**src/rtl/cfg_chain_pkg.sv**
```systemverilog
// Shared definitions for the configuration chain loader and the CB/SB/CLB tiles.
package cfg_chain_pkg;

  // Default chain length and host word width used across the tile family.
  localparam int CFG_CHAIN_LEN = 69;
  localparam int CFG_WORD_W    = 32;

  typedef enum logic [1:0] {
    IDLE   = 2'd0,
    FETCH  = 2'd1,
    SHIFT  = 2'd2,
    FINISH = 2'd3
  } cfg_state_e;

  // Number of host words needed to cover len chain bits.
  function automatic int words_for(input int len, input int w);
    return (len + w - 1) / w;
  endfunction

endpackage

```
**src/rtl/cfg_rb_packer.sv**
```systemverilog
// Serial-to-parallel readback accumulator. Collects one bit per enabled chain
// edge, first-out bit at position 0, and flushes a word when it is full or when
// the final chain bit arrives (unfilled upper bits stay 0).
module cfg_rb_packer
#(
  parameter int WORD_W = 32
) (
  input  logic              clk_i,
  input  logic              rst_ni,
  input  logic              sample_i,
  input  logic              bit_i,
  input  logic              last_i,
  output logic [WORD_W-1:0] data_o,
  output logic              valid_o
);
  localparam int PBW = (WORD_W > 1) ? $clog2(WORD_W) : 1;
  localparam logic [PBW-1:0] LAST_POS = PBW'(WORD_W - 1);

  logic [WORD_W-1:0] accum_q, accum_d;
  logic [WORD_W-1:0] data_q, data_d;
  logic [PBW-1:0]    pos_q, pos_d;
  logic              valid_q, valid_d;
  logic [WORD_W-1:0] merged;

  // Merge the sampled bit and decide whether this edge flushes a word.
  always_comb begin
    accum_d = accum_q;
    data_d  = data_q;
    pos_d   = pos_q;
    valid_d = 1'b0;
    merged  = accum_q | (WORD_W'(bit_i) << pos_q);
    if (sample_i) begin
      if (pos_q == LAST_POS || last_i) begin
        data_d  = merged;
        valid_d = 1'b1;
        accum_d = '0;
        pos_d   = '0;
      end else begin
        accum_d = merged;
        pos_d   = pos_q + 1'b1;
      end
    end
  end

  // Accumulator, bit position and output word registers.
  always_ff @(posedge clk_i or negedge rst_ni) begin
    if (!rst_ni) begin
      accum_q <= '0;
      data_q  <= '0;
      pos_q   <= '0;
      valid_q <= 1'b0;
    end else begin
      accum_q <= accum_d;
      data_q  <= data_d;
      pos_q   <= pos_d;
      valid_q <= valid_d;
    end
  end

  assign data_o  = data_q;
  assign valid_o = valid_q;

endmodule

```
**src/rtl/cfg_chain_loader.sv**
```systemverilog
// Master end of the serial configuration chain: takes host words over a
// valid/ready stream, shifts them out LSB-first on prog_in/prog_en, and packs
// the bits returned on prog_out into readback words.
module cfg_chain_loader
  import cfg_chain_pkg::*;
#(
  parameter int CHAIN_LEN = CFG_CHAIN_LEN,
  parameter int WORD_W    = CFG_WORD_W
) (
  input  logic              prog_clk,
  input  logic              rst,
  input  logic              start,
  input  logic [WORD_W-1:0] in_data,
  input  logic              in_valid,
  output logic              in_ready,
  output logic              prog_in,
  output logic              prog_en,
  input  logic              prog_out,
  output logic [WORD_W-1:0] rb_data,
  output logic              rb_valid,
  output logic              busy,
  output logic              done
);
  localparam int BCW = $clog2(CHAIN_LEN + 1);
  localparam int WBW = $clog2(WORD_W + 1);
  localparam logic [BCW-1:0] LAST_BIT  = BCW'(CHAIN_LEN - 1);
  localparam logic [WBW-1:0] LAST_WBIT = WBW'(WORD_W - 1);

  cfg_state_e        state_q, state_d;
  logic [WORD_W-1:0] word_q, word_d;
  logic [WORD_W-1:0] word_shift;
  logic [BCW-1:0]    bit_cnt_q, bit_cnt_d;
  logic [WBW-1:0]    word_bit_q, word_bit_d;
  logic              prog_en_q, prog_en_d;
  logic              prog_in_q, prog_in_d;
  logic              busy_q, busy_d;
  logic              done_q, done_d;

  // Session sequencing: word fetch, bit shifting with last-bit prefetch, finish.
  always_comb begin
    state_d    = state_q;
    word_d     = word_q;
    bit_cnt_d  = bit_cnt_q;
    word_bit_d = word_bit_q;
    prog_en_d  = prog_en_q;
    prog_in_d  = prog_in_q;
    busy_d     = busy_q;
    done_d     = 1'b0;
    in_ready   = 1'b0;
    // word_q holds the not-yet-driven bits with the currently driven bit at 0.
    word_shift = word_q >> 1;
    case (state_q)
      IDLE: begin
        if (start) begin
          state_d    = FETCH;
          busy_d     = 1'b1;
          bit_cnt_d  = '0;
          word_bit_d = '0;
        end
      end
      FETCH: begin
        in_ready = 1'b1;
        if (in_valid) begin
          state_d    = SHIFT;
          word_d     = in_data;
          word_bit_d = '0;
          prog_en_d  = 1'b1;
          prog_in_d  = in_data[0];
        end
      end
      SHIFT: begin
        // Every edge in SHIFT delivers the bit currently on prog_in.
        bit_cnt_d = bit_cnt_q + 1'b1;
        if (bit_cnt_q == LAST_BIT) begin
          state_d   = FINISH;
          prog_en_d = 1'b0;
          prog_in_d = 1'b0;
          done_d    = 1'b1;
        end else if (word_bit_q == LAST_WBIT) begin
          // Last bit of this word is on the wire: take the next word now so the
          // chain keeps shifting without a bubble, otherwise park in FETCH.
          in_ready   = 1'b1;
          word_bit_d = '0;
          if (in_valid) begin
            word_d    = in_data;
            prog_in_d = in_data[0];
          end else begin
            state_d   = FETCH;
            prog_en_d = 1'b0;
            prog_in_d = 1'b0;
          end
        end else begin
          word_bit_d = word_bit_q + 1'b1;
          word_d     = word_shift;
          prog_in_d  = word_shift[0];
        end
      end
      FINISH: begin
        busy_d  = 1'b0;
        state_d = IDLE;
      end
      default: state_d = IDLE;
    endcase
  end

  // State and datapath registers; reset drops prog_en immediately.
  always_ff @(posedge prog_clk or negedge rst) begin
    if (!rst) begin
      state_q    <= IDLE;
      word_q     <= '0;
      bit_cnt_q  <= '0;
      word_bit_q <= '0;
      prog_en_q  <= 1'b0;
      prog_in_q  <= 1'b0;
      busy_q     <= 1'b0;
      done_q     <= 1'b0;
    end else begin
      state_q    <= state_d;
      word_q     <= word_d;
      bit_cnt_q  <= bit_cnt_d;
      word_bit_q <= word_bit_d;
      prog_en_q  <= prog_en_d;
      prog_in_q  <= prog_in_d;
      busy_q     <= busy_d;
      done_q     <= done_d;
    end
  end

  cfg_rb_packer #(
    .WORD_W (WORD_W)
  ) u_rb_packer (
    .clk_i    (prog_clk),
    .rst_ni   (rst),
    .sample_i (prog_en_q),
    .bit_i    (prog_out),
    .last_i   (bit_cnt_q == LAST_BIT),
    .data_o   (rb_data),
    .valid_o  (rb_valid)
  );

  assign prog_en = prog_en_q;
  assign prog_in = prog_in_q;
  assign busy    = busy_q;
  assign done    = done_q;

endmodule

```
**config.mk**
```make
export PLATFORM = ihp-sg13g2
export DESIGN_NAME = cfg_chain_loader
export DESIGN_NICKNAME = d
export VERILOG_FILES = /design/src/rtl/cfg_chain_pkg.sv /design/src/rtl/cfg_rb_packer.sv /design/src/rtl/cfg_chain_loader.sv
export SDC_FILE = /design/constraint.sdc
export NUM_CORES = 1
export LEC_CHECK = 0
export ABC_AREA = 0
export BUFFER_PORTS_ARGS = -buffer_cell sg13g2_buf_4
export CAP_MARGIN = 10
export CORE_ASPECT_RATIO = 0.5
export CORE_UTILIZATION = 50
export DETAILED_ROUTE_END_ITERATION = 8
export GPL_TIMING_DRIVEN = 0
export HOLD_SLACK_MARGIN = 0.12
export PLACE_DENSITY_LB_ADDON = 0.15
export SYNTH_ARGS = -nofsm -noshare
export SYNTH_HDL_FRONTEND = slang
export SYNTH_SLANG_ARGS = --single-unit
export TNS_END_PERCENT = 1
```
**constraint.sdc**
```tcl
create_clock -name prog_clk -period 3.9 [get_ports prog_clk]
set_input_delay 0.195 -clock prog_clk [delete_from_list [all_inputs] [get_ports prog_clk]]
set_output_delay 0.195 -clock prog_clk [all_outputs]
set_load 0.02 [all_outputs]
```
Yosys cells after proc, flatten, opt, wreduce, memory -nomap -nowiden
Cells that the tools add are included.

storage, ports and cells
  latch bits = 0
  memories kept = 0
  bits in read-only memories = 0
  output and inout port bits = 38
  register bits = 121
  bits of input ports = 37
  bits in writable memories = 0

cells by class
  equality and inequality tests = 11
  mux-type cells = 38
  div/mod/pow operators = 0
  $mul = 0
  reduce and logical (&&, ||, !) cells = 14
  add/sub/neg operators = 3
  shift-type cells = 1
  $lt $le $gt $ge = 0
  bitwise operators = 1

operators with widths
  cell                                                                      number
  32-bit two-way mux                                                        4
  32-bit one-hot mux with 2 select lines                                    1
  32-bit OR                                                                 1
  1-bit by 5-bit left shift with 32-bit output                              1
  6-bit two-way mux                                                         4
  6-bit one-hot mux with 3 select lines                                     1
  1-bit two-way mux                                                         15
  7-bit one-hot mux with 2 select lines                                     1
  4-bit AND reduction                                                       3
  2-bit two-way mux                                                         5
  2-bit AND reduction                                                       5
  1-bit one-hot mux with 2 select lines                                     4
  2-bit one-hot mux with 4 select lines                                     1
  7-bit by 1-bit adder with 7-bit output (second input constant)            1
  7-bit equality test (second input constant)                               1
  7-bit two-way mux                                                         1
  6-bit by 1-bit adder with 6-bit output (second input constant)            1
  6-bit by 5-bit equality test with 1-bit output (second input constant)    1
  2-bit inequality test (second input constant)                             3
  3-bit by 2-bit inequality test with 1-bit output (second input constant)  2
  2-bit nonzero test                                                        3
  5-bit by 1-bit adder with 5-bit output (second input constant)            1
  5-bit equality test (second input constant)                               1
  5-bit two-way mux                                                         1
  other kinds (5)                                                           6

Longest topological paths before layout
Gate-level depths: netlist of run 1.

  depth after elaboration = 4
  depth in mapped cells = 10
  gate-level depth less buffers = 5

Hierarchy
Synthesis of run 1 repeated with hierarchy kept, for this count alone.

second synthesis, totals
  cell total of the unflattened synthesis = 562
  area total of the unflattened synthesis = 10,592.2 sq um

modules (own cells, without submodules)
  module            sequential area each (sq um)  area each (sq um)  cells an instance  times used
  cfg_rb_packer     3,429.2                       5,575.6            305                1
  cfg_chain_loader  2,449.4                       5,016.6            257                1

Least setup slack after synthesis of run 1
Ideal clock, no wire load.

  path type = reg-to-reg
  start point = register bit_cnt_q[0]
  end point = register word_q[10]
  slack = 2.539 ns
  cell stages (with the launch flop) = 10
  path buffers = 4
  required time = 3.778 ns
  arrival = 1.240 ns
  setup time = 0.122 ns
  cell sequence = dfrbpq_1 -> buf_16 -> or4_1 -> buf_4 -> o21ai_1 -> buf_4 -> a21oi_2 -> nor2_2 -> buf_8 -> mux2_1

on the way
  cells in the longest elaborated chain, start to end = 3

ends and longest elaborated chain
  what                             line                     source
  start, declared                  cfg_chain_loader.sv:32   logic [BCW-1:0] bit_cnt_q, bit_cnt_d;
  start signal, assigned           cfg_chain_loader.sv:120  bit_cnt_q <= bit_cnt_d;
  7-bit equality test              cfg_chain_loader.sv:74   if (bit_cnt_q == LAST_BIT) begin
  2-bit inequality test (no line)  n/a
  2-bit AND reduction (no line)    n/a
  end signal, assigned             cfg_chain_loader.sv:119  word_q <= word_d;
  end, declared                    cfg_chain_loader.sv:30   logic [WORD_W-1:0] word_q, word_d;

Every way passes these cells.
A chain may end at the register's enable or synchronous reset.

Final worst setup path of run 1
  start point = register bit_cnt_q[0]
  end point = register u_rb_packer.data_q[20], in the netlist u_rb_packer.data_o[20]

on the way
  cells in the longest elaborated chain, start to end = 3

ends and longest elaborated chain
  what                           line                     source
  7-bit equality test            cfg_chain_loader.sv:136  .last_i (bit_cnt_q == LAST_BIT),
  1-bit logical OR               cfg_rb_packer.sv:33      if (pos_q == LAST_POS || last_i) begin
  2-bit AND reduction (no line)  n/a
  end signal, assigned           cfg_rb_packer.sv:54      data_q <= data_d;
  end, declared                  cfg_rb_packer.sv:20      logic [WORD_W-1:0] data_q, data_d;

Every way passes these cells.

==> impl_results.md, run 1 <==
* Status: finished, violations left
* Violated checks: fanout limit
* CP Cell Sequence: buf_16 -> or4_1 -> buf_4 -> nor2_2 -> buf_1 -> o21ai_1 -> buf_2 -> buf_4 -> buf_1 -> buf_4 -> buf_1 -> o21ai_1
* Die Wd at 240 um
* Drt pass-1 iters at 4
* GP Congestion at 0.491
* Maxcap violations at 0
* Cell Pwr Density at 428 mW/mm^2
* Antenna diode count at 0
* Chip height at 137 um
* Ys flop type: dfrbpq_1
* Slew Limit Fails at 0
* Final hold vios at 0
* FF+latch count, synth at 120
* Maximum vdd drop at 5230 uV
* DRT iter0 DRCs at 204
* Data arrival, critical path at 2110 ps
* Post-CTS Setup Bufs at 0
* GR peak layer: Metal2
* Antenna-violating nets left at 0
* Total Routed Length at 19800 um
* Critical Path Fanout Max at 8
* Worst hold start: start
* Final period utilization at 48.4%
* Port Buffers at 73
* Longest Clk Path Bufs at 3
* Pin count of the biggest net entering global routing at 17
* Metal2 usage at 21.0%
* Setup TNS at 0 ps
* Synth top cells by count: 120 x dfrbpq_1, 69 x a21oi_1, 59 x o21ai_1
* Cell taking the most area after synthesis: dfrbpq_1
* Placed cell areas at 0.0119 sq mm
* Vias in the first global route at 4799
* Flop-to-flop setup slack at 2010 ps
* Top post-synthesis cells by area: dfrbpq_1 56%, mux2_1 8.2%, a21oi_1 6.0%
* Vias at 4512
* Max-fanout violation count at 1
* CTS tree: done
* Multi-input logic area at 0.00402 sq mm
* GR Overflow Total at 0
* Reg2reg start: bit_cnt_q[0]
* I/O Pins at 75
* Worst setup EP type: flip-flop
* First-pass GRT wire length at 31900 um
* Flop pwr share at 43.7%
* Cell with the most instances after synthesis: dfrbpq_1
* PostCTS Resize Cnt at 0
* Worst-path clk slew at 20 ps
* Power share of the clock group at 29.4%
* Comb pwr share at 26.9%
* H-tree levels at 5
* Hold_buf cts at 3
* Routed wire per std cell at 26.6 um
* Via density per instance at 6.06
* Die area at 0.0329 sq mm
* Sw Share at 24.5%
* WS Path Type: reg -> reg
* Sinks on Clock Net at 120
* Metal4 Usage GRT at 0%
* Hold Path Class: in -> reg
* Static leakage power at 530 nW
* Critical Path RT at 4130 ps
* Final Skew at 9.24 ps
* Delay-heaviest family, CP: buffers and inverters
* Detailed Place HPWL at 14400 um
* Worst Setup SP: bit_cnt_q[0]
* Tap Count at 0
* Initial antenna violation count at 0
* P&R area growth vs syn at 29.0%
* Max frequency at 530 MHz
* # rows at 26
* Total power at 5.78 mW
* Starting Density at 52.2%
* Worst Max-Slew Pin Slew at 751 ps
* Library cells used by synthesis at 30
* Critical Path Max Stage Delay at 200 ps
* Final Critical Period at 1890 ps
* Critical path launch point type: flip-flop
* Total CTS buffers at 49
* Mapped Avg Cell Area at 18.7 sq um
* Final instance area at 0.0135 sq mm
* Mapped Nets at 597
* Final setup violation count at 0
* GR Util All Layers at 8.22%
* Metal3 global-route usage at 12.8%
* Slowest cell on the critical path: dfrbpq_1
* Mapped Cells at 560
* Slew headroom at 70.1%
* WP buf/inv at 8
* Fillers at 939
* Share of the yosys chip area belonging to registers at 56.2%
* Synth Cell Area at 0.0105 sq mm
* RSZ-0062 raised after global routing: no
* Synth warn at 1
* Nets at 776
* P_sw at 1.42 mW
* Share of cells above drive strength 1 at 22.7%
* Core Footprint at 0.0200 sq mm
* FF/Latch Area at 0.00588 sq mm
* DRC violations left at 0
* Clock latency at the later pin of the worst-skew pair at 370 ps
* Int Pwr at 4.36 mW
* Post-synth top area share at 56.2%
* Root Driver: buf_8
## worst reg2reg max path, stage by stage (launching register included)
cell,delay [ps]
dfrbpq_1,200
buf_16,90
or4_1,200
buf_4,90
nor2_2,70
buf_1,200
o21ai_1,110
buf_2,110
buf_4,90
buf_1,160
buf_4,140
buf_1,170
o21ai_1,130
## metal layers
metal | up-vias | wire length, um
Metal5 | - | 0
Metal2 | 2060 | 11000
Metal4 | 0 | 233
Metal3 | 69 | 8570
Metal1 | 2383 | -
## cell usage in the layout, fill, tap and decap left out, types with 3 or more instances in the layout
master / count
a21o_1: 8
a21oi_1: 69
a22oi_1: 7
and2_1: 36
buf_1: 66
buf_16: 17
buf_2: 10
buf_4: 83
buf_8: 37
dfrbpq_1: 120
dlygate4sd3_1: 3
inv_1: 22
mux2_1: 47
mux2_2: 16
nand2_1: 46
nand2b_1: 10
nand3_1: 8
nand3b_1: 3
nor2_1: 48
nor2_2: 3
nor2b_1: 4
nor3_1: 13
o21ai_1: 59
or2_1: 3
## final cells by class
| class | count | area share, % |
|---|---|---|
| clock buffer | 49 | 11.1 |
| timing repair buffer | 128 | 11.0 |
| multi-input combinational | 386 | 29.8 |
| buffer | 39 | 3.54 |
| inverter | 15 | 0.618 |
| clock inverter | 8 | 0.323 |
| sequential | 120 | 43.6 |
## state kept, by name, summed over array words and instances (netlist names), 2 cells and up
| register | flops |
|---|---|
| u_rb_packer.accum_q | 32 |
| bit_cnt_q | 7 |
| u_rb_packer.pos_q | 5 |
| word_q | 31 |
| word_bit_q | 6 |
| u_rb_packer.data_o | 32 |
| state_q | 2 |
## per-stage QoR
stage	setup slack [ps]	hold WS [ps]	util, %	cells
3_5_place_dp	2010	261	59.3	685
6_report	2010	142	67.3	745
3_3_place_gp	2400	254	57.5	633
2_1_floorplan	2540	243	-	560
5_1_grt	1850	170	67.3	745
4_1_cts	2000	134	67.3	745
## power groups by stage
stage	Sequential (mW)	Clock, mW	Combinational, mW
after floorplan	2.59	0	0.948
after detailed placement	2.53	0	1.55
after global routing	2.56	1.77	1.71
after global placement	2.52	0	1.46
final	2.52	1.70	1.56
after CTS	2.53	1.70	1.57
## kinds of logic after synthesis
| family | count (synthesis) | share of synthesized area (%) |
|---|---|---|
| compound gates | 144 | 12.9 |
| mux | 63 | 11.2 |
| buf+inv | 54 | 5.36 |
| flops | 120 | 56.2 |
| simple gates | 178 | 14.2 |
| xor+xnor | 1 | 0.139 |
## path summary, 6_finish.rpt
path / to / cells past startpoint
min reg2reg: word_bit_q[5] / 2
min in group asynchronous: word_bit_q[2] / 2
max: u_rb_packer.data_o[20] / 12
max reg2reg: u_rb_packer.data_o[20] / 12
min: state_q[0] / 4
max in group asynchronous: u_rb_packer.accum_q[25] / 5
No activity file was read; power rests on OpenSTA's default activity.
==> run 2: changes to the inputs <==
- ABC_AREA: 0 -> 1
- clock period: 3.9 -> 1.54 ns (I/O delays scaled with it)
==> run 2 against run 1 <==
The flow still finishes with violations (fanout limit). Power is 140% higher. Non-clock buffer count rose by 66. Combinational power up 140%. Setup slack worse by 1900 ps. Sequential power increased by 140%. Via count grew 26%. Clock power rose to 2.5 times the previous value. Cell area increased by 10%.
==> impl_results.md, run 2 <==
* Final Skew at 6.17 ps (-3.07 ps)
* DRC violations left at 0 (unchanged)
* Critical Path Max Stage Delay at 190 ps (about the same)
* GR Util All Layers at 9.19% (+0.97 points)
* Mapped Avg Cell Area at 14.9 sq um (-20%)
* FF+latch count, synth at 120 (unchanged)
* Slew headroom at 87.3% (+17 points)
* Share of the yosys chip area belonging to registers at 53.1% (-3.1 points)
* Post-synth top area share at 53.1% (-3.1 points)
* Maxcap violations at 0 (unchanged)
* P&R area growth vs syn at 34.7%
* Critical path launch point type: flip-flop
* Synth warn at 1 (unchanged)
* Setup TNS at 0 ps (unchanged)
* Final hold vios at 0 (unchanged)
* Critical Path Most Common Cell: buf_4
* WP buf/inv at 4 (-4)
* Max-fanout violation count at 1 (unchanged)
* Antenna diode count at 0 (unchanged)
* Delay-heaviest family, CP: buffers and inverters
* Nets at 1011 (+30%)
* Synth top cells by count: 155 x nand2_1, 120 x dfrbpq_1, 86 x nor2_1
* Final Critical Period at 1460 ps
* Flop-to-flop setup slack at 90 ps (-1920 ps)
* Critical Path Fanout Max at 8 (unchanged)
* Fillers at 978 (+4.2%)
* Cell Pwr Density at 939 mW/mm^2 (+120%)
* Mapped Cells at 742 (+33%)
* Static leakage power at 537 nW (+1.3%)
* First-pass GRT wire length at 37400 um (+17%)
* Tap Count at 0 (unchanged)
* Worst Max-Slew Pin Slew at 318 ps (-432 ps)
* Worst Setup SP: word_bit_q[1]
* Status: finished, violations left
* Final instance area at 0.0149 sq mm (+10%)
* Worst r2r dst: word_q[29]
* RSZ-0062 raised after global routing: yes
* CTS tree: done
* Worst setup endpoint: in_ready
* Placed cell areas at 0.0126 sq mm (+5.7%)
* I/O Pins at 75 (unchanged)
* WP depth at 8 (-4)
* Worst setup EP type: output port
* Most frequent cells in the layout: 155 x nand2_1, 117 x dfrbpq_1, 86 x nor2_1
* Detailed Place HPWL at 16900 um (+17%)
* Starting Density at 51.7% (-0.49 points)
* WS Path Type: reg -> out
* # rows at 27 (+3.8%)
* Final setup violation count at 0 (unchanged)
* Cell with the most instances after synthesis: nand2_1
* Total Routed Length at 23700 um (+20%)
* Initial antenna violation count at 0 (unchanged)
* Share of cells above drive strength 1 at 19.2% (-3.5 points)
* Vias at 5687 (+26%)
* Data arrival, critical path at 1380 ps (-730 ps)
* Total CTS buffers at 49 (unchanged)
* Library cells used by synthesis at 27 (-10%)
* Die area at 0.0344 sq mm (+4.6%)
* Commonest non-fill, non-tap cell in the layout: nand2_1
* Reg2reg start: state_q[1]
* CP Cell Sequence: nand2_2 -> nor3_2 -> nand3_1 -> buf_4 -> buf_8 -> buf_16 -> o21ai_1 -> buf_4
* Hold Path Class: in -> async
* Sinks on Clock Net at 120 (unchanged)
* Final period utilization at 94.7%
* Ys flop type: dfrbpq_1
* Routed wire per std cell at 24.2 um (-9.0%)
* Fin Hold WS at 235 ps (+93.4 ps)
* Critical Path RT at 1460 ps (-2670 ps)
* DRT iter0 DRCs at 338 (+66%)
* Port Buffers at 73 (unchanged)
* Top post-synthesis cells by area: dfrbpq_1 53%, nand2_1 10%, nand3_1 6.6%
* Core Footprint at 0.0214 sq mm (+6.8%)
* Vias in the first global route at 5802 (+21%)
* Via density per instance at 5.80 (-4.2%)
* R2r worst-path depth at 11 (-1)
* Mapped Nets at 779 (+30%)
* Max frequency at 685 MHz
* Violated checks: fanout limit
* Drt pass-1 iters at 4 (unchanged)
* Antenna-violating nets left at 0 (unchanged)
* Maximum vdd drop at 22900 uV (+340%)
* Chip height at 140 um (+2.1%)
* Pin count of the biggest net entering global routing at 17 (unchanged)
* H-tree levels at 5 (unchanged)
* Synth Cell Area at 0.0111 sq mm (+5.8%)
* Die Wd at 245 um (+2.4%)
* Final worst slack at 80.9 ps (-1930 ps)
* Slew Limit Fails at 0 (unchanged)
* Slowest cell on the critical path: dfrbpq_2
* Clock latency at the later pin of the worst-skew pair at 370 ps (about the same)
* Cell taking the most area after synthesis: dfrbpq_1
* Root Driver: buf_8
* GP Congestion at 0.479 (-2.5%)
* GR Overflow Total at 0 (unchanged)
* Place WS at -291 ps (-2300 ps)
* Worst-path clk slew at 20 ps (about the same)
* Longest Clk Path Bufs at 3 (unchanged)
==> run 2: cell types whose count changed in the layout (fill, tap and decap cells not counted), moves of 12 or more <==
cell / delta
a21oi_1: -12
and2_1: -35
buf_1: +12
buf_2: +14
dlygate4sd3_1: +32
inv_1: +46
mux2_1: -47
mux2_2: -16
nand2_1: +109
nand2b_1: +26
nand3_1: +72
nor2_1: +38
nor3_1: +15
o21ai_1: -33
==> run 2: logic make-up after synthesis <==
family | Yosys count | share of synthesized area (%)
AND/OR/NAND/NOR | 416 | 30.5
flip-flops | 120 | 53.1
AO/OA/AOI/OAI | 91 | 7.67
buffers and inverters | 115 | 8.67
==> run 2: worst min-delay path, delay by kind of cell <==
family	cells	cell delay (ps)
buf+inv	3	380
==> run 2: what timing repair did <==
| action | 4_1_cts | 5_1_grt |
|---|---|---|
| hold buffers | 35 | 0 |
| hold endpoints to repair | 47 | 0 |
| setup buffers | 0 | 10 |
| endpoints found under the setup margin | 42 | 62 |
| gates cloned | 0 | 0 |
| resized for setup | 8 | 21 |
| pin swaps | 1 | 6 |
==> run 2: power by group <==
part           internal [mW]  switching [mW]  total [mW]
clock network           3.09            1.24        4.33
registers               5.60           0.332        5.93
logic                   1.61            2.13        3.74
==> run 2: worst min path at each step <==
stage                       start                      to  slack (ps)  cells past startpoint
finish                        rst  u_rb_packer.data_o[17]         240                      3
detailed placement  word_bit_q[5]           word_bit_q[5]         260                      2
floorplan                     rst            bit_cnt_q[0]         170                      0
global placement      in_data[31]              word_q[31]         260                      3
global route                  rst  u_rb_packer.data_o[17]         230                      3
CTS                           rst  u_rb_packer.data_o[17]         240                      3
==> run 2: area by class of cell <==
class	count	area [sq um]	area share (%)
Clock inverter	8	43.5	0.292
Buffer	52	631	4.24
Inverter	63	348	2.34
Clock buffer	49	1500	10.1
Timing Repair Buffer	181	2260	15.1
Multi-Input combinational cell	507	4240	28.4
Sequential cell	120	5880	39.5
==> run 2: stage by stage <==
stage	util, %	std cells	power, mW
floorplan	-	742	8.09
detailed placement	58.8	878	9.54
global route	69.6	980	14.6
CTS	68.8	970	14.0
finish	69.6	980	14.0
global placement	56.6	815	9.28
==> run 2: routing by layer <==
| layer | wire, um | track usage [%] | vias to the layer above |
|---|---|---|---|
| Metal1 | - | - | 2947 |
| Metal2 | 12600 | 23.3 | 2601 |
| Metal3 | 10200 | 14.4 | 137 |
| Metal4 | 850 | 0.143 | 2 |
| Metal5 | 7 | 0 | - |
==> run 3: changes to the inputs <==
- ABC_AREA: 1 -> default
==> run 3 against run 2 <==
Global-route usage is 0.58 points lower. Routed wire length down 11%. Worst hold slack got worse by 49 ps. Setup slack got worse by 44 ps. The run still ends with fanout limit unresolved. Combinational power is 13% higher. Non-clock buffer count down 24. Highest routed layer is now Metal4. Flip-flop and latch count stayed put. Critical path type is now reg -> reg. Sequential share of layout area up 1.7 points. Maximum frequency fell by 2.9%.
==> impl_results.md, run 3 (synthesized netlist as in run 1, its figures left out) <==
* Status: finished, violations left
* Violated checks: fanout limit
* Pin count of the biggest net entering global routing at 17 (unchanged)
* Worst-path clk slew at 20 ps (about the same)
* Final setup violation count at 0 (unchanged)
* First-pass GRT wire length at 33400 um (-11%)
* Critical Path Fanout Max at 8 (unchanged)
* Metal4 wire length at 492 um (-42%)
* CP Cell Sequence: buf_16 -> or4_1 -> buf_4 -> nor2_2 -> buf_8 -> o21ai_1 -> buf_2 -> buf_4 -> buf_8 -> buf_4 -> buf_4 -> o21ai_1
* Die Wd at 240 um (-2.4%)
* Vias at 4738 (-17%)
* Final worst slack at 36.7 ps (-44.2 ps)
* Placed cell areas at 0.0119 sq mm (-5.4%)
* Longest Clk Path Bufs at 3 (unchanged)
* Final period utilization at 97.6% (+2.9 points)
* WHS Path Cells at 5
* Hold EP: state_q[1]
* Routed wire per std cell at 26.7 um (+10%)
* Metal2 WL at 11800 um (-6.4%)
* DR WL Metal3 at 8670 um (-15%)
* Worst hold start: in_valid
* Critical Path RT at 1760 ps (+300 ps)
* Share of cells above drive strength 1 at 24.8% (+5.6 points)
* Drt pass-1 iters at 4 (unchanged)
* H-tree levels at 5 (unchanged)
* Commonest non-fill, non-tap cell in the layout: dfrbpq_1
* Final Skew at 11.7 ps (+5.48 ps)
* GP Congestion at 0.491 (+2.6%)
* GR Overflow Total at 0 (unchanged)
* Starting Density at 52.2% (+0.49 points)
* Final Critical Period at 1500 ps (+44.2 ps)
* Port Buffers at 73 (unchanged)
* Initial antenna violation count at 0 (unchanged)
* Critical Path Max Stage Delay at 200 ps (about the same)
* Vias in the first global route at 4947 (-15%)
* Final instance area at 0.0143 sq mm (-4.1%)
* Total Routed Length at 21000 um (-11%)
* Data arrival, critical path at 1730 ps (+350 ps)
* Tap Count at 0 (unchanged)
* RSZ-0062 raised after global routing: yes
* Total power at 14.9 mW (+6.6%)
* R2r worst-path depth at 12 (+1)
* CTS tree: done
* DRC violations left at 0 (unchanged)
* Final hold vios at 0 (unchanged)
* Total CTS buffers at 49 (unchanged)
* Place WS at -349 ps (-58.2 ps)
* P&R area growth vs syn at 36.6%
* Static leakage power at 500 nW (-6.8%)
* Flop-to-flop setup slack at 40 ps (-50 ps)
* Multi-input logic area at 0.00406 sq mm (-4.4%)
* Slowest cell on the critical path: or4_1
* Worst Max-Slew Pin Slew at 474 ps (+155 ps)
* Slew headroom at 81.1% (-6.2 points)
* Most frequent cells in the layout: 119 x dfrbpq_1, 87 x buf_4, 69 x a21oi_1
* Antenna-violating nets left at 0 (unchanged)
* Slew Limit Fails at 0 (unchanged)
* DRT iter0 DRCs at 242 (-28%)
* Critical path launch point type: flip-flop
* Nets at 818 (-19%)
* Max-fanout violation count at 1 (unchanged)
* Maxcap violations at 0 (unchanged)
* Sinks on Clock Net at 120 (unchanged)
* Clock latency at the later pin of the worst-skew pair at 370 ps (about the same)
* Reg2reg start: bit_cnt_q[0]
* Top Metal Used: Metal4
* GR Util All Layers at 8.61% (-0.58 points)
* Setup TNS at 0 ps (unchanged)
* Root Driver: buf_8
* # rows at 26 (-3.7%)
* Detailed Place HPWL at 14400 um (-15%)
* Hold Path Class: in -> reg
* Worst setup EP type: flip-flop
* Max frequency at 665 MHz (-2.9%)
* Worst r2r dst: u_rb_packer.data_o[4]
* Fillers at 879 (-10%)
* WS Path Type: reg -> reg
* Chip height at 137 um (-2.1%)
* Critical Path Most Common Cell: buf_4
* Die area at 0.0329 sq mm (-4.4%)
* I/O Pins at 75 (unchanged)
* Cell Pwr Density at 1040 mW/mm^2 (+11%)
* FF/Latch Area at 0.00588 sq mm (about the same)
* Maximum vdd drop at 13100 uV (-43%)
* Via density per instance at 6.02 (+3.7%)
* Antenna diode count at 0 (unchanged)
* Core Footprint at 0.0200 sq mm (-6.3%)
[run 3: layout make-up]
cell class | count | share of cell area (%)
Inverter | 15 | 0.584
Buffer | 38 | 3.29
Clock buffer | 49 | 10.5
Timing Repair Buffer | 171 | 15.8
Clock inverter | 8 | 0.305
Multi-Input combinational cell | 386 | 28.4
Sequential cell | 120 | 41.1
[run 3: critical path: cells and delay by family, from the launching register on]
family          cells  cell delay (ps)
compound gates      2              170
buf+inv             8              720
flops               1              190
simple gates        2              290
[run 3: worst max path at each step]
stage                     cells past startpoint  slack (ps)                     end            startpoint
final                                        12          40   u_rb_packer.data_o[4]          bit_cnt_q[0]
after global routing                         12         -60  u_rb_packer.data_o[10]          bit_cnt_q[0]
after CTS                                    11          -5  u_rb_packer.data_o[14]  u_rb_packer.pos_q[1]
after detailed placement                     12        -350  u_rb_packer.data_o[15]          bit_cnt_q[0]
after global placement                        8          40              word_q[17]          bit_cnt_q[0]
after floorplan                               9         180              word_q[10]          bit_cnt_q[0]
[run 3: timing repair]
action                                  4_1_cts  5_1_grt
setup buffers                                 5        5
resized for setup                            25       17
endpoints found under the hold margin        47        0
pin swaps                                     2       17
hold buffers                                 36        0
gates cloned                                  0        0
endpoints found under the setup margin       86       82
[run 3: power by group]
part	switching, mW	internal (mW)	total, mW
Clock	1.21	3.09	4.30
Sequential	0.431	5.97	6.40
Combinational	2.02	2.20	4.22
[run 3: stage by stage]
step | util (%) | hold WS (ps) | instances
after floorplan | - | 174 | 560
after global placement | 57.5 | 254 | 633
after detailed placement | 59.3 | 261 | 685
after CTS | 70.7 | 187 | 782
after global routing | 71.3 | 230 | 787
final | 71.3 | 186 | 787
[run 3: per-layer routing]
layer   vias up  GRT usage, %
Metal1     2468             -
Metal2     2173          22.6
Metal3       97          12.9
Metal4        0        0.0400
Metal5        -             0
